This design was run with modified .lib files in place of the original ASAP7 PDK's. Gate delays, capacitances and power were changed (see the excerpt below), so these are not the results of the original ASAP7. The PDK's .lef, .gds and wire RC files are unchanged.

**config.mk**
```make
export PLATFORM = asap7
export DESIGN_NAME = clock_ctrl
export DESIGN_NICKNAME = d
export VERILOG_FILES = /design/src/rtl/clock_ctrl.sv
export SDC_FILE = /design/constraint.sdc
export NUM_CORES = 1
export LEC_CHECK = 0
export BC_NLDM_LIB_FILES = /design/modified/asap7sc7p5t_AO_RVT_FF_nldm_211120.lib /design/modified/asap7sc7p5t_INVBUF_RVT_FF_nldm_220122.lib /design/modified/asap7sc7p5t_OA_RVT_FF_nldm_211120.lib /design/modified/asap7sc7p5t_SIMPLE_RVT_FF_nldm_211120.lib /design/modified/asap7sc7p5t_SEQ_RVT_FF_nldm_220123.lib
export BUFFER_PORTS_ARGS = -buffer_cell BUFx2_ASAP7_75t_R
export CAP_MARGIN = 10
export CORE_MARGIN = 1.5
export CORE_UTILIZATION = 45
export CORNER = BC
export DETAILED_ROUTE_END_ITERATION = 7
export HOLD_SLACK_MARGIN = 5.0
export PLACE_DENSITY = 0.65
export SLEW_MARGIN = 40
export SYNTH_ARGS = -nofsm -noshare
export SYNTH_HDL_FRONTEND = slang
export SYNTH_SLANG_ARGS = --single-unit
```
**constraint.sdc**
```tcl
# times in ps, capacitances in fF
create_clock -name clk -period 940 [get_ports clk]
set_clock_uncertainty 15 [all_clocks]
set_input_delay 94 -clock clk [delete_from_list [all_inputs] [get_ports clk]]
set_output_delay 94 -clock clk [all_outputs]
set_load 10 [all_outputs]
```
**src/rtl/clock_ctrl.sv**
```systemverilog
// Button-driven mode controller and one-second tick scheduler for the digital clock datapath.
// Sequences time/stopwatch enables, edits and loads time/alarm fields, and gates the alarm buzzer.
module clock_ctrl #(
    parameter int unsigned TICK_DIV      = 100_000_000,
    parameter int unsigned ALARM_TIMEOUT = 60
) (
    input  logic       clk,
    input  logic       reset,
    input  logic       btn_mode,
    input  logic       btn_inc,
    input  logic       btn_ok,
    input  logic       alarm_hit,
    output logic [2:0] mode,
    output logic       start,
    output logic       stopwatch,
    output logic       stop,
    output logic       set_alarm,
    output logic       set_hours,
    output logic       set_mins,
    output logic       set_secs,
    output logic [4:0] edit_hours,
    output logic [5:0] edit_mins,
    output logic [5:0] edit_secs,
    output logic       alarm_en,
    output logic       alarm_out
);

    localparam int unsigned CNT_W  = (TICK_DIV > 1) ? $clog2(TICK_DIV) : 1;
    localparam int unsigned RING_W = (ALARM_TIMEOUT > 1) ? $clog2(ALARM_TIMEOUT) : 1;
    localparam logic [CNT_W-1:0]  CNT_LAST  = CNT_W'(TICK_DIV - 1);
    localparam logic [RING_W-1:0] RING_LAST = RING_W'(ALARM_TIMEOUT - 1);

    typedef enum logic [2:0] {
        ST_RUN   = 3'd0,
        ST_SET_H = 3'd1,
        ST_SET_M = 3'd2,
        ST_SET_S = 3'd3,
        ST_AL_H  = 3'd4,
        ST_AL_M  = 3'd5,
        ST_AL_S  = 3'd6,
        ST_SW    = 3'd7
    } state_e;

    state_e              state_q, state_d;
    logic [CNT_W-1:0]    cnt_q, cnt_d;
    logic [RING_W-1:0]   ring_q, ring_d;
    logic                btn_mode_q, btn_inc_q, btn_ok_q, alarm_hit_q;
    logic                sw_run_q, sw_run_d;
    logic                start_q, start_d;
    logic                stopwatch_q, stopwatch_d;
    logic                stop_q, stop_d;
    logic                set_alarm_q, set_alarm_d;
    logic                set_hours_q, set_hours_d;
    logic                set_mins_q, set_mins_d;
    logic                set_secs_q, set_secs_d;
    logic [4:0]          edit_hours_q, edit_hours_d;
    logic [5:0]          edit_mins_q, edit_mins_d;
    logic [5:0]          edit_secs_q, edit_secs_d;
    logic                alarm_en_q, alarm_en_d;
    logic                alarm_out_q, alarm_out_d;

    logic mode_edge_c, inc_edge_c, ok_edge_c, hit_edge_c, any_edge_c, tick_c;

    assign mode_edge_c = btn_mode & ~btn_mode_q;
    assign inc_edge_c  = btn_inc & ~btn_inc_q;
    assign ok_edge_c   = btn_ok & ~btn_ok_q;
    assign hit_edge_c  = alarm_hit & ~alarm_hit_q;
    assign any_edge_c  = mode_edge_c | inc_edge_c | ok_edge_c;
    assign tick_c      = (cnt_q == CNT_LAST);

    // State register; button history resets high so a button held through reset gives no edge.
    always_ff @(posedge clk) begin
        if (reset) begin
            state_q      <= ST_RUN;
            cnt_q        <= '0;
            ring_q       <= '0;
            btn_mode_q   <= 1'b1;
            btn_inc_q    <= 1'b1;
            btn_ok_q     <= 1'b1;
            alarm_hit_q  <= 1'b0;
            sw_run_q     <= 1'b0;
            start_q      <= 1'b0;
            stopwatch_q  <= 1'b0;
            stop_q       <= 1'b0;
            set_alarm_q  <= 1'b0;
            set_hours_q  <= 1'b0;
            set_mins_q   <= 1'b0;
            set_secs_q   <= 1'b0;
            edit_hours_q <= '0;
            edit_mins_q  <= '0;
            edit_secs_q  <= '0;
            alarm_en_q   <= 1'b0;
            alarm_out_q  <= 1'b0;
        end else begin
            state_q      <= state_d;
            cnt_q        <= cnt_d;
            ring_q       <= ring_d;
            btn_mode_q   <= btn_mode;
            btn_inc_q    <= btn_inc;
            btn_ok_q     <= btn_ok;
            alarm_hit_q  <= alarm_hit;
            sw_run_q     <= sw_run_d;
            start_q      <= start_d;
            stopwatch_q  <= stopwatch_d;
            stop_q       <= stop_d;
            set_alarm_q  <= set_alarm_d;
            set_hours_q  <= set_hours_d;
            set_mins_q   <= set_mins_d;
            set_secs_q   <= set_secs_d;
            edit_hours_q <= edit_hours_d;
            edit_mins_q  <= edit_mins_d;
            edit_secs_q  <= edit_secs_d;
            alarm_en_q   <= alarm_en_d;
            alarm_out_q  <= alarm_out_d;
        end
    end

    // Next-state and registered-output logic.
    always_comb begin
        state_d      = state_q;
        cnt_d        = tick_c ? '0 : cnt_q + CNT_W'(1);
        ring_d       = ring_q;
        sw_run_d     = sw_run_q;
        set_alarm_d  = 1'b0;
        set_hours_d  = 1'b0;
        set_mins_d   = 1'b0;
        set_secs_d   = 1'b0;
        edit_hours_d = edit_hours_q;
        edit_mins_d  = edit_mins_q;
        edit_secs_d  = edit_secs_q;
        alarm_en_d   = alarm_en_q;
        alarm_out_d  = alarm_out_q;

        // Ring timeout, then restart on a fresh hit.
        if (alarm_out_q && tick_c) begin
            if (ring_q == RING_LAST) begin
                alarm_out_d = 1'b0;
            end else begin
                ring_d = ring_q + RING_W'(1);
            end
        end
        if (hit_edge_c && alarm_en_q) begin
            alarm_out_d = 1'b1;
            ring_d      = '0;
        end

        // A ringing alarm swallows every button edge.
        if (alarm_out_q && any_edge_c) begin
            alarm_out_d = 1'b0;
        end else if (mode_edge_c) begin
            state_d = state_e'(state_q + 3'd1);
            if (state_q == ST_AL_S) begin
                sw_run_d = 1'b0;
            end
        end else if (ok_edge_c) begin
            case (state_q)
                ST_SET_H: set_hours_d = 1'b1;
                ST_SET_M: set_mins_d  = 1'b1;
                ST_SET_S: set_secs_d  = 1'b1;
                ST_AL_H: begin
                    set_hours_d = 1'b1;
                    set_alarm_d = 1'b1;
                end
                ST_AL_M: begin
                    set_mins_d  = 1'b1;
                    set_alarm_d = 1'b1;
                end
                ST_AL_S: begin
                    set_secs_d  = 1'b1;
                    set_alarm_d = 1'b1;
                end
                ST_SW:   sw_run_d = ~sw_run_q;
                default: ;
            endcase
        end else if (inc_edge_c) begin
            case (state_q)
                ST_RUN: alarm_en_d = ~alarm_en_q;
                ST_SET_H, ST_AL_H:
                    edit_hours_d = (edit_hours_q == 5'd23) ? 5'd0 : edit_hours_q + 5'd1;
                ST_SET_M, ST_AL_M:
                    edit_mins_d = (edit_mins_q == 6'd59) ? 6'd0 : edit_mins_q + 6'd1;
                ST_SET_S, ST_AL_S:
                    edit_secs_d = (edit_secs_q == 6'd59) ? 6'd0 : edit_secs_q + 6'd1;
                default: ;
            endcase
        end

        if (!alarm_en_d) begin
            alarm_out_d = 1'b0;
        end

        // Tick pulses are dropped in the cycle their mode is left.
        start_d     = tick_c && (state_q == ST_RUN) && (state_d == ST_RUN);
        stopwatch_d = tick_c && (state_q == ST_SW) && (state_d == ST_SW) && sw_run_d;
        stop_d      = (state_d == ST_SW) && !sw_run_d;
    end

    assign mode       = state_q;
    assign start      = start_q;
    assign stopwatch  = stopwatch_q;
    assign stop       = stop_q;
    assign set_alarm  = set_alarm_q;
    assign set_hours  = set_hours_q;
    assign set_mins   = set_mins_q;
    assign set_secs   = set_secs_q;
    assign edit_hours = edit_hours_q;
    assign edit_mins  = edit_mins_q;
    assign edit_secs  = edit_secs_q;
    assign alarm_en   = alarm_en_q;
    assign alarm_out  = alarm_out_q;

endmodule

```
**asap7_excerpts/config.mk**
```make
# From asap7/config.mk (excerpt)
# The design's config.mk overrides what is set with ?=.
export DONT_USE_CELLS          = *x1p*_ASAP7* *xp*_ASAP7*
export DONT_USE_CELLS          += SDF* ICG*
export MIN_ROUTING_LAYER       ?= M2
export MIN_CLK_ROUTING_LAYER   ?= M4
export MAX_ROUTING_LAYER       ?= M7
```
**asap7_excerpts/tech.lef**
```lef
# From asap7/lef/asap7_tech_1x_201209.lef (excerpt)
LAYER M2
  TYPE ROUTING ;
  DIRECTION HORIZONTAL ;
  WIDTH 0.018 ;
  PITCH 0.045 0.036 ;
END M2
LAYER M3
  TYPE ROUTING ;
  DIRECTION VERTICAL ;
  PITCH 0.036 ;
  WIDTH 0.018 ;
END M3
LAYER M4
  TYPE ROUTING ;
  DIRECTION HORIZONTAL ;
  PITCH 0.048 ;
  WIDTH 0.024 ;
END M4
LAYER M5
  TYPE ROUTING ;
  DIRECTION VERTICAL ;
  PITCH 0.048 ;
  WIDTH 0.024 ;
END M5
LAYER M6
  TYPE ROUTING ;
  DIRECTION HORIZONTAL ;
  PITCH 0.064 ;
  WIDTH 0.032 ;
END M6
LAYER M7
  TYPE ROUTING ;
  DIRECTION VERTICAL ;
  PITCH 0.064 ;
  WIDTH 0.032 ;
  TYPE ROUTING ;
  DIRECTION VERTICAL ;
END M7
# From asap7/lef/asap7sc7p5t_28_R_1x_220121a.lef (excerpt)
SITE asap7sc7p5t
  CLASS CORE ;
  SIZE 0.054 BY 0.270 ;
END asap7sc7p5t
```
**asap7_excerpts/setRC.tcl**
```tcl
# From asap7/setRC.tcl (excerpt)
# kohm/um and fF/um, for estimates until the routed wires are extracted.
set_layer_rc -layer M2 -resistance 4.62311E-02 -capacitance 1.84542E-01
set_layer_rc -layer M3 -resistance 3.63251E-02 -capacitance 1.53955E-01
set_layer_rc -layer M4 -resistance 2.03083E-02 -capacitance 1.89434E-01
set_layer_rc -layer M5 -resistance 1.93005E-02 -capacitance 1.71593E-01
set_layer_rc -layer M6 -resistance 1.18619E-02 -capacitance 1.76146E-01
set_layer_rc -layer M7 -resistance 1.25311E-02 -capacitance 1.47030E-01
set_wire_rc -signal -resistance 3.23151E-02 -capacitance 1.73323E-01
set_wire_rc -clock -resistance 5.13971E-02 -capacitance 1.44549E-01
```
**asap7_excerpts/modified/cells.lib**
```liberty
/* Modified .lib (not the original ASAP7 values) */
/* An excerpt, not the whole library; the values are the modified ones that the flow read. It holds,
   for a selection of cell families, the type with the most total area after synthesis of run 1. It
   also covers part of the worst setup path after layout of run 1. Some of that path's arcs have
   their delay table, with only the index points near the path's slews and loads. The other tables
   are samples, cut to their first index points. Units and nominal conditions, the same in each
   file, are given once. Other cells, attributes and tables are omitted. */
/* /design/modified/asap7sc7p5t_AO_RVT_FF_nldm_211120.lib (modified) */
library (asap7sc7p5t_AO_RVT_FF_nldm_211120) {
  delay_model : table_lookup;
  capacitive_load_unit (1,ff);
  leakage_power_unit : "1pW";
  time_unit : "1ps";
  voltage_unit : "1V";
  input_threshold_pct_fall : 50;
  input_threshold_pct_rise : 50;
  nom_voltage : 0.77;
  output_threshold_pct_fall : 50;
  output_threshold_pct_rise : 50;
  slew_lower_threshold_pct_fall : 10;
  slew_lower_threshold_pct_rise : 10;
  slew_upper_threshold_pct_fall : 90;
  slew_upper_threshold_pct_rise : 90;
  lu_table_template (delay_template_7x7_x1) {
    variable_1 : input_net_transition;
    variable_2 : total_output_net_capacitance;
  }
  cell (AOI21x1_ASAP7_75t_R) {
    area : 0.11664;
    leakage_power () {
      value : 135.732;
    }
    pin (Y) {
      direction : output;
      function : "(!A1 * !B) + (!A2 * !B)";
      timing () {
        related_pin : "A1";
        timing_sense : negative_unate;
        timing_type : combinational;
        cell_rise (delay_template_7x7_x1) {
          index_1 ("5, 10, 20");
          index_2 ("0.36, 0.72, 1.44");
          values ( \
            "6.56495, 7.70481, 9.87663", \
            "7.59919, 8.86635, 11.0758", \
            "9.01418, 10.4733, 13.0782" \
          );
        }
      }
    }
    pin (A1) {
      direction : input;
      capacitance : 1.09102;
    }
    pin (A2) {
      direction : input;
      capacitance : 0.958998;
    }
    pin (B) {
      direction : input;
      capacitance : 1.09263;
    }
  }
}
/* /design/modified/asap7sc7p5t_INVBUF_RVT_FF_nldm_220122.lib (modified) */
library (asap7sc7p5t_INVBUF_RVT_FF_nldm_211120) {
  lu_table_template (delay_template_7x7_x1) {
    variable_1 : input_net_transition;
    variable_2 : total_output_net_capacitance;
  }
  cell (BUFx2_ASAP7_75t_R) {
    area : 0.0729;
    leakage_power () {
      value : 167.869;
    }
    pin (Y) {
      direction : output;
      function : "A";
      timing () {
        related_pin : "A";
        timing_sense : positive_unate;
        timing_type : combinational;
        cell_rise (delay_template_7x7_x1) {
          index_1 ("5, 10");
          index_2 ("1.44, 2.88, 5.76");
          values ( \
            "16.6829, 19.6895, 25.021", \
            "18.6875, 21.6865, 27.0211" \
          );
        }
      }
    }
    pin (A) {
      direction : input;
      capacitance : 0.600124;
    }
  }
  cell (INVx1_ASAP7_75t_R) {
    area : 0.04374;
    leakage_power () {
      value : 66.2109;
    }
    pin (Y) {
      direction : output;
      function : "!A";
      timing () {
        related_pin : "A";
        timing_sense : negative_unate;
        timing_type : combinational;
        cell_rise (delay_template_7x7_x1) {
          index_1 ("5, 10");
          index_2 ("0.72, 1.44");
          values ( \
            "7.51617, 10.3741", \
            "9.65508, 12.8077" \
          );
        }
      }
    }
    pin (A) {
      direction : input;
      capacitance : 0.683716;
    }
  }
}
/* /design/modified/asap7sc7p5t_OA_RVT_FF_nldm_211120.lib (modified) */
library (asap7sc7p5t_OA_RVT_FF_nldm_211120) {
  lu_table_template (delay_template_7x7_x1) {
    variable_1 : input_net_transition;
    variable_2 : total_output_net_capacitance;
  }
  power_lut_template (power_template_7x7_x1) {
    variable_1 : input_transition_time;
    variable_2 : total_output_net_capacitance;
  }
  cell (OA21x2_ASAP7_75t_R) {
    area : 0.10206;
    leakage_power () {
      value : 259.281;
    }
    pin (Y) {
      direction : output;
      function : "(A1 * B) + (A2 * B)";
      timing () {
        related_pin : "A1";
        timing_sense : positive_unate;
        timing_type : combinational;
        cell_rise (delay_template_7x7_x1) {
          index_1 ("5, 10, 20");
          index_2 ("1.44, 2.88");
          values ( \
            "17.8315, 20.7166", \
            "19.4977, 22.3835", \
            "22.6922, 25.5483" \
          );
        }
      }
      internal_power () {
        related_pin : "B";
        when : "(!A1 * A2)";
        rise_power (power_template_7x7_x1) {
          index_1 ("5, 10");
          index_2 ("1.44, 2.88, 5.76");
          values ( \
            "0.185724, 0.194319, 0.203897", \
            "0.180677, 0.188702, 0.198789" \
          );
        }
      }
    }
    pin (A1) {
      direction : input;
      capacitance : 0.51942;
    }
    pin (A2) {
      direction : input;
      capacitance : 0.544732;
    }
    pin (B) {
      direction : input;
      capacitance : 0.53451;
    }
  }
}
/* /design/modified/asap7sc7p5t_SIMPLE_RVT_FF_nldm_211120.lib (modified) */
library (asap7sc7p5t_SIMPLE_RVT_FF_nldm_250407) {
  lu_table_template (delay_template_7x7) {
    variable_1 : input_net_transition;
    variable_2 : total_output_net_capacitance;
  }
  power_lut_template (power_template_7x7) {
    variable_1 : input_transition_time;
    variable_2 : total_output_net_capacitance;
  }
  cell (AND2x2_ASAP7_75t_R) {
    area : 0.08748;
    cell_leakage_power : 151.707;
    leakage_power () {
      value : 151.707;
    }
    pin (Y) {
      direction : output;
      function : "(A * B)";
      timing () {
        related_pin : "B";
        timing_sense : positive_unate;
        timing_type : combinational;
        cell_rise (delay_template_7x7) {
          index_1 ("10, 20");
          index_2 ("1.44, 2.88, 5.76");
          values ( \
            "14.8869, 17.2123, 21.2406", \
            "17.3668, 19.6911, 23.7384" \
          );
        }
      }
      internal_power () {
        related_pin : "B";
        rise_power (power_template_7x7) {
          index_1 ("5, 10");
          index_2 ("1.44, 2.88");
          values ( \
            "0.410007, 0.423698", \
            "0.403807, 0.415775" \
          );
        }
      }
    }
    pin (A) {
      direction : input;
      capacitance : 0.469387;
    }
    pin (B) {
      direction : input;
      capacitance : 0.478919;
    }
  }
  cell (NAND2x1_ASAP7_75t_R) {
    area : 0.08748;
    cell_leakage_power : 154.808;
    leakage_power () {
      value : 154.808;
    }
    pin (Y) {
      direction : output;
      function : "(!A) + (!B)";
      timing () {
        related_pin : "A";
        timing_sense : negative_unate;
        timing_type : combinational;
        cell_rise (delay_template_7x7) {
          index_1 ("5, 10");
          index_2 ("0.72, 1.44");
          values ( \
            "7.21209, 9.0742", \
            "8.7364, 10.6096" \
          );
        }
      }
    }
    pin (A) {
      direction : input;
      capacitance : 1.15451;
    }
    pin (B) {
      direction : input;
      capacitance : 1.15619;
    }
  }
  cell (NOR2x1_ASAP7_75t_R) {
    area : 0.08748;
    cell_leakage_power : 50.9189;
    leakage_power () {
      value : 50.9189;
    }
    pin (Y) {
      direction : output;
      function : "(!A * !B)";
      timing () {
        related_pin : "A";
        timing_sense : negative_unate;
        timing_type : combinational;
        cell_rise (delay_template_7x7) {
          index_1 ("5, 10, 20");
          index_2 ("0.72, 1.44");
          values ( \
            "6.72714, 8.60009", \
            "7.93548, 9.86821", \
            "9.49221, 11.7966" \
          );
        }
      }
    }
    pin (A) {
      direction : input;
      capacitance : 1.04586;
    }
    pin (B) {
      direction : input;
      capacitance : 1.06002;
    }
  }
  cell (OR3x1_ASAP7_75t_R) {
    area : 0.08748;
    cell_leakage_power : 100.473;
    leakage_power () {
      value : 100.473;
    }
    pin (Y) {
      direction : output;
      function : "(A) + (B) + (C)";
    }
    pin (A) {
      direction : input;
      capacitance : 0.555641;
    }
    pin (B) {
      direction : input;
      capacitance : 0.521209;
    }
    pin (C) {
      direction : input;
      capacitance : 0.549328;
    }
  }
  cell (OR4x1_ASAP7_75t_R) {
    area : 0.10206;
    pin (Y) {
      direction : output;
      function : "(A) + (B) + (C) + (D)";
      timing () {
        related_pin : "A";
        timing_sense : positive_unate;
        timing_type : combinational;
        cell_fall (delay_template_7x7) {
          index_1 ("20, 40");
          index_2 ("2.88, 5.76");
          values ( \
            "45.8874, 56.9041", \
            "52.9247, 64.0658" \
          );
        }
      }
      timing () {
        related_pin : "C";
        timing_sense : positive_unate;
        timing_type : combinational;
        cell_fall (delay_template_7x7) {
          index_1 ("20, 40, 80");
          index_2 ("2.88, 5.76, 11.52");
          values ( \
            "48.9932, 60.0089, 79.637", \
            "53.3613, 64.4942, 84.1678", \
            "60.1406, 71.503, 91.5554" \
          );
        }
      }
    }
    pin (A) {
      direction : input;
      capacitance : 0.558391;
    }
    pin (B) {
      direction : input;
      capacitance : 0.521598;
    }
    pin (C) {
      direction : input;
      capacitance : 0.520484;
    }
    pin (D) {
      direction : input;
      capacitance : 0.535877;
    }
  }
  cell (OR4x2_ASAP7_75t_R) {
    area : 0.11664;
    pin (Y) {
      direction : output;
      function : "(A) + (B) + (C) + (D)";
      timing () {
        related_pin : "B";
        timing_sense : positive_unate;
        timing_type : combinational;
        cell_fall (delay_template_7x7) {
          index_1 ("20, 40, 80, 160");
          index_2 ("5.76, 11.52");
          values ( \
            "57.6272, 69.5738", \
            "63.7886, 75.7835", \
            "74.0702, 86.2813", \
            "90.9503, 103.38" \
          );
        }
      }
    }
    pin (A) {
      direction : input;
      capacitance : 0.55841;
    }
    pin (B) {
      direction : input;
      capacitance : 0.521875;
    }
    pin (C) {
      direction : input;
      capacitance : 0.519931;
    }
    pin (D) {
      direction : input;
      capacitance : 0.535258;
    }
  }
  cell (XOR2x2_ASAP7_75t_R) {
    area : 0.16038;
    cell_leakage_power : 320.172;
    leakage_power () {
      value : 320.172;
    }
    pin (Y) {
      direction : output;
      function : "(A * !B) + (!A * B)";
      timing () {
        related_pin : "B";
        timing_sense : non_unate;
        timing_type : combinational;
        cell_rise (delay_template_7x7) {
          index_1 ("20, 40, 80, 160");
          index_2 ("1.44, 2.88");
          values ( \
            "42.812, 46.7733", \
            "49.4995, 53.4431", \
            "59.248, 63.197", \
            "73.662, 77.6185" \
          );
        }
      }
    }
    pin (A) {
      direction : input;
      capacitance : 0.766786;
    }
    pin (B) {
      direction : input;
      capacitance : 0.83294;
    }
  }
}
/* /design/modified/asap7sc7p5t_SEQ_RVT_FF_nldm_220123.lib (modified) */
library (asap7sc7p5t_SEQ_RVT_FF_nldm_220123) {
  lu_table_template (delay_template_7x7) {
    variable_1 : input_net_transition;
    variable_2 : total_output_net_capacitance;
  }
  power_lut_template (passive_power_template_7x1) {
    variable_1 : input_transition_time;
  }
  cell (DFFHQNx1_ASAP7_75t_R) {
    area : 0.2916;
    leakage_power () {
      value : 164.261;
    }
    pin (QN) {
      direction : output;
      function : "IQN";
      timing () {
        related_pin : "CLK";
        timing_sense : non_unate;
        timing_type : rising_edge;
        cell_fall (delay_template_7x7) {
          index_1 ("10, 20, 40, 80");
          index_2 ("2.88, 5.76");
          values ( \
            "47.8355, 57.6689", \
            "50.8434, 60.6801", \
            "55.1945, 65.031", \
            "60.934, 70.7793" \
          );
        }
      }
    }
    pin (CLK) {
      direction : input;
      capacitance : 0.412388;
      internal_power () {
        when : "(!D * !QN)";
        fall_power (passive_power_template_7x1) {
          index_1 ("5, 10");
          values ( \
            "0.46716, 0.463389" \
          );
        }
      }
    }
    pin (D) {
      direction : input;
      capacitance : 0.490866;
    }
    ff (IQN,IQNN) {
      clocked_on : "CLK";
      next_state : "!D";
    }
  }
}
```
# results with the modified .lib
# == Use of the excerpt's cells after synthesis of run 1 ==
# synth_cells_by_type
cell,n,total_area_um2
DFFHQNx1,67,19.537
AND2x2,28,2.449
OA21x2,17,1.735
INVx1,38,1.662
OR3x1,19,1.662
NAND2x1,17,1.487
XOR2x2,8,1.283
AOI21x1,10,1.166
OR4x1,10,1.021
BUFx2,13,0.948
NOR2x1,10,0.875
OR4x2,1,0.117
other types (18),108,12.218
all cells,346,46.160

# == Cell delays on the worst setup path of the routed design of run 1 ==
# Extracted parasitics: loads include the wires, and delays are computed at the effective capacitance, not at the whole load.
# layout_path_start
kind,reg2reg
launch_clock_arrival_ps,58.8
# layout_path_arcs
cell,pins,edges,wire_delay_in_ps,input_transition_ps,fanout,load_cap_fF,arc_delay_ps,t_out_ps
DFFHQNx1,CLK->QN,rise->fall,0.0,26.4,5,3.92,55.6,114.5
OR4x1,A->Y,fall->fall,0.3,34.1,7,5.37,60.2,175.0
OR4x1,C->Y,fall->fall,0.6,47.7,10,7.12,70.0,245.6
OR4x2,B->Y,fall->fall,0.7,60.2,14,11.23,79.4,325.7
XOR2x2,B->Y,fall->rise,2.0,55.1,1,0.59,50.8,378.6
AND2x2,B->Y,rise->rise,0.0,10.9,1,0.54,13.6,392.3
# layout_capture
arrival_ps,392.3
required_time_ps,979.4
path_slack_ps,587.1

# results with the modified .lib
==> impl_metrics.tcl, run 1 <==
set metrics [dict create \
    multi_input_area_sq_um 23.5 \
    fmax_ghz 2.83 \
    min_path_type "flip-flop to flip-flop" \
    synthTopCellsByArea "DFFHQNx1 (42%), AND2x2 (5.3%), AND3x1 (4.9%)" \
    instances_no_fill 453 \
    max_stage_delay_ps 79 \
    synth_nets 352 \
    p_per_area_nw_per_um2 2630 \
    wl_m2_um 323 \
    dieArea_sq_um 172 \
    final_common_cell "DFFHQNx1" \
    dr.pass1.iters 4 \
    routedWlPerCell_um 1.59 \
    drtAntennaViolNets 0 \
    fin_nets 380 \
    wl_um 722 \
    insertedDiodeCount 0 \
    setup_viol_count_final 0 \
    area_growth_pct 9.63 \
    gr-total-overflow 0 \
    internal_power_mw 0.0950 \
    chipHeight_um 13.1 \
    cp_max_fo 14 \
    hold_viol_final 0 \
    power.share.clock 0.417 \
    wl_m4_um 50 \
    crit_type "flip-flop to flip-flop" \
    postCtsSetupRepairBufs 0 \
    cts_hold_buf 0 \
    drcViolationCount 0 \
    numCtsBuffers 9 \
    cellLeakagePower_nw 48.3 \
    dp_hpwl_um 518 \
    synthesis.area_sq_um 46.2 \
    fin_crit_ps 353 \
    crit_path_start_kind "flip-flop" \
    die_x_um 13.1 \
    path_cells "OR4x1, OR4x1, OR4x2, XOR2x2, AND2x2" \
    p_sw_frac 0.286 \
    status "complete, no violations" \
    synth_flop_cell "DFFHQNx1" \
    yosys.area.top_type "DFFHQNx1" \
    crit_path_top_delay_cell "OR4x2" \
    finalMaxSlewViolations 0 \
    yosysTopAreaCellShare 0.423 \
    synth.distinct_cells 30 \
    async_flop_share 0 \
    dr_wl_m3_um 323 \
    placed_cells 437 \
    maxCapViolCount 0 \
    layout_common_cells "DFFHQNx1 (67), BUFx2 (46), INVx1 (38), AND2x2 (28), AND3x1 (26)" \
    track_usage 0.0531 \
    vias_per_cell 6.63 \
    seq_area_sq_um 19.5 \
    rsz0062_at_grt "no" \
    h-tree-depth 3 \
    fp.coreArea_sq_um 101 \
    syn_inst 346 \
    grt_max_degree 27 \
    start_util 0.458 \
    power_mw 0.133 \
    cts_max_path_buffers 2 \
    path_clk_slew_ps 27 \
    tritoncts "done" \
    combPwrFrac 0.057 \
    routabilityCongestion 0.503 \
    peakVddDrop_v 0.000943 \
    tightest_slew_ps 165 \
    drtIter0Drc 72 \
    drive_above_1_share 0.346 \
    arrival_ps 392 \
    synth-seq-cells 67 \
    pin_count 35 \
    clock-sinks 67 \
    cts_resized 0 \
    num_rows 37 \
    p_sw_mw 0.0380 \
    ys_warn_count 1 \
    worstSetupEndpointType "flip-flop" \
    port_buffers 34 \
    avgSynthCellArea_sq_um 0.133 \
    fin_crit_sh 0.375 \
    cts-root-buf "BUFx2" \
    grt_pass1_wl_um 1230 \
    fin_tns_setup_ps 0 \
    nFillCells 532 \
    cp.required_ps 979 \
    worst_slew_margin_rel 0.485 \
    p_seq_frac 0.527 \
    cp_common_cell "OR4x1" \
    dr_total_vias 3003 \
    grt_pass1_vias 2753 \
    clk_latency_ps 60 \
    yosysSeqAreaShare 0.423 \
]
==> Yosys cell counts (3+ instances only) <==
library cell  number
BUFx2             13
XOR2x2             8
AND3x1            26
DFFHQNx1          67
NOR3x1             4
AND4x1             6
NAND3x1            3
OR4x1             10
AOI21x1           10
OA21x2            17
NAND2x1           17
NOR2x1            10
OA211x2            6
AND2x2            28
XNOR2x2            7
OR3x1             19
AO21x1             9
OR5x1              6
AND5x1             7
INVx1             38
OAI21x1           13
OR2x2             11
==> state kept, by name, summed over array words and instances, names as in the netlist <==
name / flops
set_hours: 1
start: 1
sw_run_q: 1
alarm_en: 1
alarm_hit_q: 1
btn_ok_q: 1
edit_mins: 6
ring_q: 6
set_mins: 1
edit_hours: 5
stop: 1
stopwatch: 1
set_secs: 1
edit_secs: 6
mode: 3
cnt_q: 27
btn_inc_q: 1
set_alarm: 1
btn_mode_q: 1
alarm_out: 1
==> power by group through the flow <==
stage                     clock network [mW]  logic (mW)  registers (mW)
final                                 0.0554     0.00756          0.0701
after global routing                  0.0598     0.00802          0.0702
after CTS                             0.0563     0.00768          0.0701
after detailed placement                   0     0.00763          0.0728
after global placement                     0     0.00762          0.0728
after floorplan                            0     0.00668          0.0724
==> cell families after synthesis <==
kind of cell	after synthesis	synth area share
and+or+nand+nor	148	0.305
DFF	67	0.423
AOI/OAI and AO/OA	61	0.153
buffers and inverters	55	0.0666
xor gates and xnor gates	15	0.0521
==> critical path, delay by kind of cell (launching register included) <==
| family | cells | cell delay (ps) |
|---|---|---|
| simple gates | 4 | 223 |
| flops | 1 | 56 |
| xor+xnor | 1 | 51 |
==> cell type report <==
type / instances / area share
timing repair buffer: 34 / 0.0490
sequential: 67 / 0.386
inverter: 38 / 0.0328
tap: 74 / 0.0426
multi-input combinational: 224 / 0.465
clock buffer: 14 / 0.0219
clock inverter: 2 / 0.00230
==> metal layers <==
| layer | part of all wire | global-route usage | vias up |
|---|---|---|---|
| M1 | - | - | 1241 |
| M2 | 0.45 | 0.122 | 1633 |
| M3 | 0.45 | 0.0937 | 98 |
| M4 | 0.069 | 0.0230 | 31 |
| M5 | 0.035 | 0.0229 | 0 |
| M6 | 0 | 0 | 0 |
| M7 | 0 | 0 | - |
==> path summary, 6_finish.rpt <==
path	from	endpoint	slack (ps)	depth (start not counted)
setup / recovery	cnt_q[0]	cnt_q[20]	587	5
setup reg to reg	cnt_q[0]	cnt_q[20]	587	5
hold / removal	cnt_q[18]	cnt_q[18]	28	1
hold reg to reg	cnt_q[18]	cnt_q[18]	28	1
==> per-stage QoR <==
stage / util / hold slack, ps / cell area (sq um) / setup WS (ps)
floorplan: - / 25.5 / 46.2 / 605
global placement: 0.490 / 26.5 / 49.4 / 564
detailed placement: 0.490 / 27.0 / 49.4 / 563
CTS: 0.502 / 28.1 / 50.6 / 588
global route: 0.502 / 27.6 / 50.6 / 578
finish: 0.502 / 28.2 / 50.6 / 587
(Power assumes the default switching activity.)
==> inputs of run 2 (changes only) <==
PLACE_DENSITY = 0.68   (was 0.65)
clock period = 290 ps   (was 940 ps; I/O delays follow)
# results with the modified .lib
==> run 2 against run 1 <==
  * Via count increased by 2.4%
  * Sequential share of layout area decreased by 2.5 points
  * First-iteration DRC count increased by 54%
  * Largest power group is now the clock network
  * Sequential power increased to 3.2 times the previous value
  * Flip-flop and latch count unchanged
==> impl_metrics.tcl, run 2 (synthesized netlist as in run 1, its figures left out) <==
set metrics [dict create \
    instances_no_fill 489 \
    drive_above_1_share 0.405 \
    final_area_sq_um 54.0 \
    dieArea_sq_um 172 \
    track_usage 0.0557 \
    cts_resized 0 \
    arrival_ps 319 \
    cp_max_fo 5 \
    start_util 0.458 \
    pin_count 35 \
    setup_viol_count_final 0 \
    final_common_cell "DFFHQNx1" \
    clock-sinks 67 \
    fin_crit_sh 0.977 \
    dr_total_vias 3074 \
    chipHeight_um 13.1 \
    final_core_util 0.536 \
    grt_max_degree 21 \
    maxCapViolCount 0 \
    cts_max_path_buffers 2 \
    num_rows 37 \
    wl_um 766 \
    drcViolationCount 0 \
    grt_pass1_vias 2976 \
    wl_m4_um 47 \
    worstSetupEndpointType "flip-flop" \
    p_per_area_nw_per_um2 9110 \
    dr.pass1.iters 2 \
    area_growth_pct 17.1 \
    crit_type "flip-flop to flip-flop" \
    drtAntennaViolNets 0 \
    layout_setup_ws_ps 6.70 \
    largest_reg_flops 27 \
    clk_latency_ps 60 \
    fp.coreArea_sq_um 101 \
    vias_per_cell 6.29 \
    cellLeakagePower_nw 56.9 \
    place_ws_ps 4.38 \
    h-tree-depth 3 \
    rsz0062_at_grt "yes" \
    drtIter0Drc 111 \
    cts-root-buf "BUFx2" \
    layout_common_cells "DFFHQNx1 (67), BUFx2 (55), INVx1 (37), AND2x2 (28), AND3x1 (26)" \
    routedWlPerCell_um 1.57 \
    hold_viol_final 0 \
    grt_pass1_wl_um 1310 \
    fin_crit_ps 283 \
    dp_hpwl_um 571 \
    largest_register "cnt_q" \
    dr_wl_m3_um 369 \
    placed_cells 459 \
    status "complete, no violations" \
    tightest_slew_ps 63.3 \
    finalMaxSlewViolations 0 \
    path_clk_slew_ps 29 \
    place_area_sq_um 51.3 \
    routabilityCongestion 0.493 \
    peakVddDrop_v 0.00253 \
    wl_m2_um 327 \
    tritoncts "done" \
    numCtsBuffers 9 \
    port_buffers 34 \
    fmax_ghz 3.53 \
    fin_nets 416 \
    insertedDiodeCount 0 \
    gr-total-overflow 0 \
    cp.required_ps 326 \
    crit_path_start_kind "flip-flop" \
    min_path_type "primary input to flip-flop" \
    worst_slew_margin_rel 0.802 \
    holdWs_ps 12.9 \
    die_x_um 13.1 \
]
run 2: final cells by class:
| class | instances | area, sq um |
|---|---|---|
| Clock inverter | 2 | 0.117 |
| Fill cell | 537 | 46.8 |
| Tap cell | 74 | 2.16 |
| Inverter | 38 | 1.68 |
| Clock buffer | 14 | 1.55 |
| Timing Repair Buffer | 70 | 5.47 |
| Multi-Input combinational cell | 224 | 23.5 |
| Sequential cell | 67 | 19.5 |
run 2: where the power goes:
part / internal [mW] / total (mW) / switching (mW)
clock: 0.125 / 0.234 / 0.109
combinational: 0.0143 / 0.0321 / 0.0177
sequential: 0.224 / 0.226 / 0.00270
total: 0.363 / 0.493 / 0.129
run 2: path summary, 6_finish.rpt:
check                 start        end  slack, ps  depth (start not counted)
hold / removal      btn_inc  btn_inc_q         13                          4
setup / recovery   cnt_q[7]  cnt_q[15]          7                          6
hold reg to reg   cnt_q[18]  cnt_q[18]         29                          1
setup reg to reg   cnt_q[7]  cnt_q[15]          7                          6
run 2: routing by layer:
metal  vias to the layer above  share of wire  global-route usage
M1                        1313              -                   -
M2                        1608           0.43               0.126
M3                         125           0.48               0.110
M4                          28          0.061              0.0158
M5                           0          0.027              0.0197
M6                           0              0                   0
M7                           -              0                   0
run 2: worst max-delay path, cell delays in order, from the launching register on:
cell      delay (ps)
DFFHQNx1          48
OR4x1             43
OR4x1             43
BUFx3             24
OR4x1             46
XOR2x2            43
AND2x2            13
run 2: per-stage QoR:
step	total power [mW]	setup TNS, ps
2_1_floorplan	0.256	-226
5_1_grt	0.507	-0.0175
3_5_place_dp	0.264	0
3_3_place_gp	0.264	0
4_1_cts	0.494	0
6_report	0.493	0
run 2: repair_timing:
action | in CTS | in global routing
setup buffers | 0 | 3
hold buffers | 11 | 0
hold endpoints to repair | 23 | 0
endpoints found under the setup margin | 0 | 3
==> inputs of run 3 (changes only) <==
GPL_TIMING_DRIVEN = 0   (was not set)
# results with the modified .lib
==> run 3 against run 2 <==
  * Routed wire length up 4.6%
  * Largest power group is now registers
  * Register-to-register slack worse by 8 ps
  * Global-route usage up 0.19 points
  * Combinational power up 8.4%
  * Cell area up 0.19%
  * Utilization up 0.10 points
  * Sequential power about the same
  * Largest cell class unchanged
  * The flow now finishes with violations (setup timing)
==> impl_metrics.tcl, run 3 (synthesized netlist as in run 1, its figures left out) <==
set metrics [dict create \
    h-tree-depth 3 \
    routabilityCongestion 0.483 \
    fin_tns_setup_ps -1.53 \
    dieArea_sq_um 172 \
    largest_reg_flops 27 \
    wl_um 801 \
    num_rows 37 \
    area_growth_pct 17.3 \
    insertedDiodeCount 0 \
    instances_no_fill 493 \
    drcViolationCount 0 \
    setup_viol_count_final 1 \
    violations "setup timing" \
    arrival_ps 328 \
    seq_area_sq_um 19.5 \
    worst_slew_margin_rel 0.812 \
    layout_setup_ws_ps -1.53 \
    path_clk_slew_ps 27 \
    min_path_type "primary input to flip-flop" \
    port_buffers 34 \
    power_mw 0.425 \
    peakVddDrop_v 0.00233 \
    dp_hpwl_um 551 \
    fin_nets 421 \
    final_core_util 0.537 \
    track_usage 0.0576 \
    die_x_um 13.1 \
    fin_crit_sh 1.01 \
    cts-root-buf "BUFx2" \
    multi_input_area_sq_um 23.7 \
    drtIter0Drc 47 \
    cts_max_path_buffers 2 \
    final_area_sq_um 54.2 \
    numCtsBuffers 9 \
    worstSetupEndpointType "flip-flop" \
    status "finished with violations" \
    cp_max_fo 3 \
    fp.coreArea_sq_um 101 \
    gr-total-overflow 0 \
    pin_count 35 \
    hold_viol_final 0 \
    fin_crit_ps 292 \
    finalMaxSlewViolations 0 \
    tritoncts "done" \
    clk_latency_ps 59 \
    start_util 0.458 \
    place_ws_ps -56.3 \
    holdWs_ps 11.8 \
    fmax_ghz 3.43 \
    rsz0062_at_grt "yes" \
    maxCapViolCount 0 \
    final_common_cell "DFFHQNx1" \
    p_per_area_nw_per_um2 7840 \
    clock-sinks 67 \
    nFillCells 525 \
    rrSetupSlack_ps -2 \
    dr_total_vias 3192 \
    place_area_sq_um 50.9 \
    layout_common_cells "DFFHQNx1 (67), BUFx2 (63), INVx1 (37), AND2x2 (28), AND3x1 (26)" \
    tightest_slew_ps 60.1 \
    routedWlPerCell_um 1.62 \
    grt_pass1_wl_um 1340 \
    crit_type "flip-flop to flip-flop" \
    crit_path_start_kind "flip-flop" \
    chipHeight_um 13.1 \
    placed_cells 454 \
    grt_max_degree 11 \
    vias_per_cell 6.47 \
    grt_pass1_vias 2938 \
    cp.required_ps 326 \
    dr.pass1.iters 3 \
    largest_register "cnt_q" \
    drtAntennaViolNets 0 \
    cellLeakagePower_nw 57.1 \
    drive_above_1_share 0.413 \
]
==> run 3: changes by cell type in the layout (fill, tap and decap cells not counted), sizes merged <==
cell,before,now
INV,40,41
BUF,84,87
==> run 3: path summary, 6_finish.rpt <==
path / start / endpoint / cells after the start
max reg2reg: cnt_q[6] / cnt_q[20] / 6
min: reset / edit_mins[5] / 4
min reg2reg: cnt_q[18] / cnt_q[18] / 1
max: cnt_q[6] / cnt_q[20] / 6
==> run 3: power breakdown <==
| group | switching, mW | internal [mW] | leakage [nW] |
|---|---|---|---|
| sequential | 0.00172 | 0.223 | 11.9 |
| combinational | 0.0193 | 0.0155 | 43.8 |
| clock | 0.103 | 0.0612 | 1.31 |
| total | 0.124 | 0.300 | 57.1 |
==> run 3: routing by layer <==
metal	share of wire	routed length [um]	track usage
M3	0.47	377	0.108
M4	0.056	45	0.0187
M6	0	0	0
M5	0.029	23	0.0234
M2	0.44	354	0.132
M7	0	0	0
==> run 3: what timing repair did <==
item                       4_1_cts  5_1_grt
pin swaps                       10        8
cloned                           1        0
setup buffers                   11        9
hold buffers                    11        0
hold endpoints to repair        24        0
resized for setup                3        2
setup endpoints to repair       16       24
==> run 3: final cells by class <==
class                           count  share of cell area
Tap cell                           74              0.0398
Clock inverter                      3             0.00323
Timing Repair Buffer               66              0.0964
Inverter                           38              0.0310
Multi-Input combinational cell    224               0.437
Clock buffer                       12              0.0170
Sequential cell                    67               0.361
Buffer                              9              0.0145
==> run 3: critical path, cell delays in order, from the launching register on <==
cell,delay [ps]
DFFHQNx1,46
OR4x1,46
OR4x1,47
OR4x2,56
BUFx6f,23
XOR2x2,35
AND2x2,13
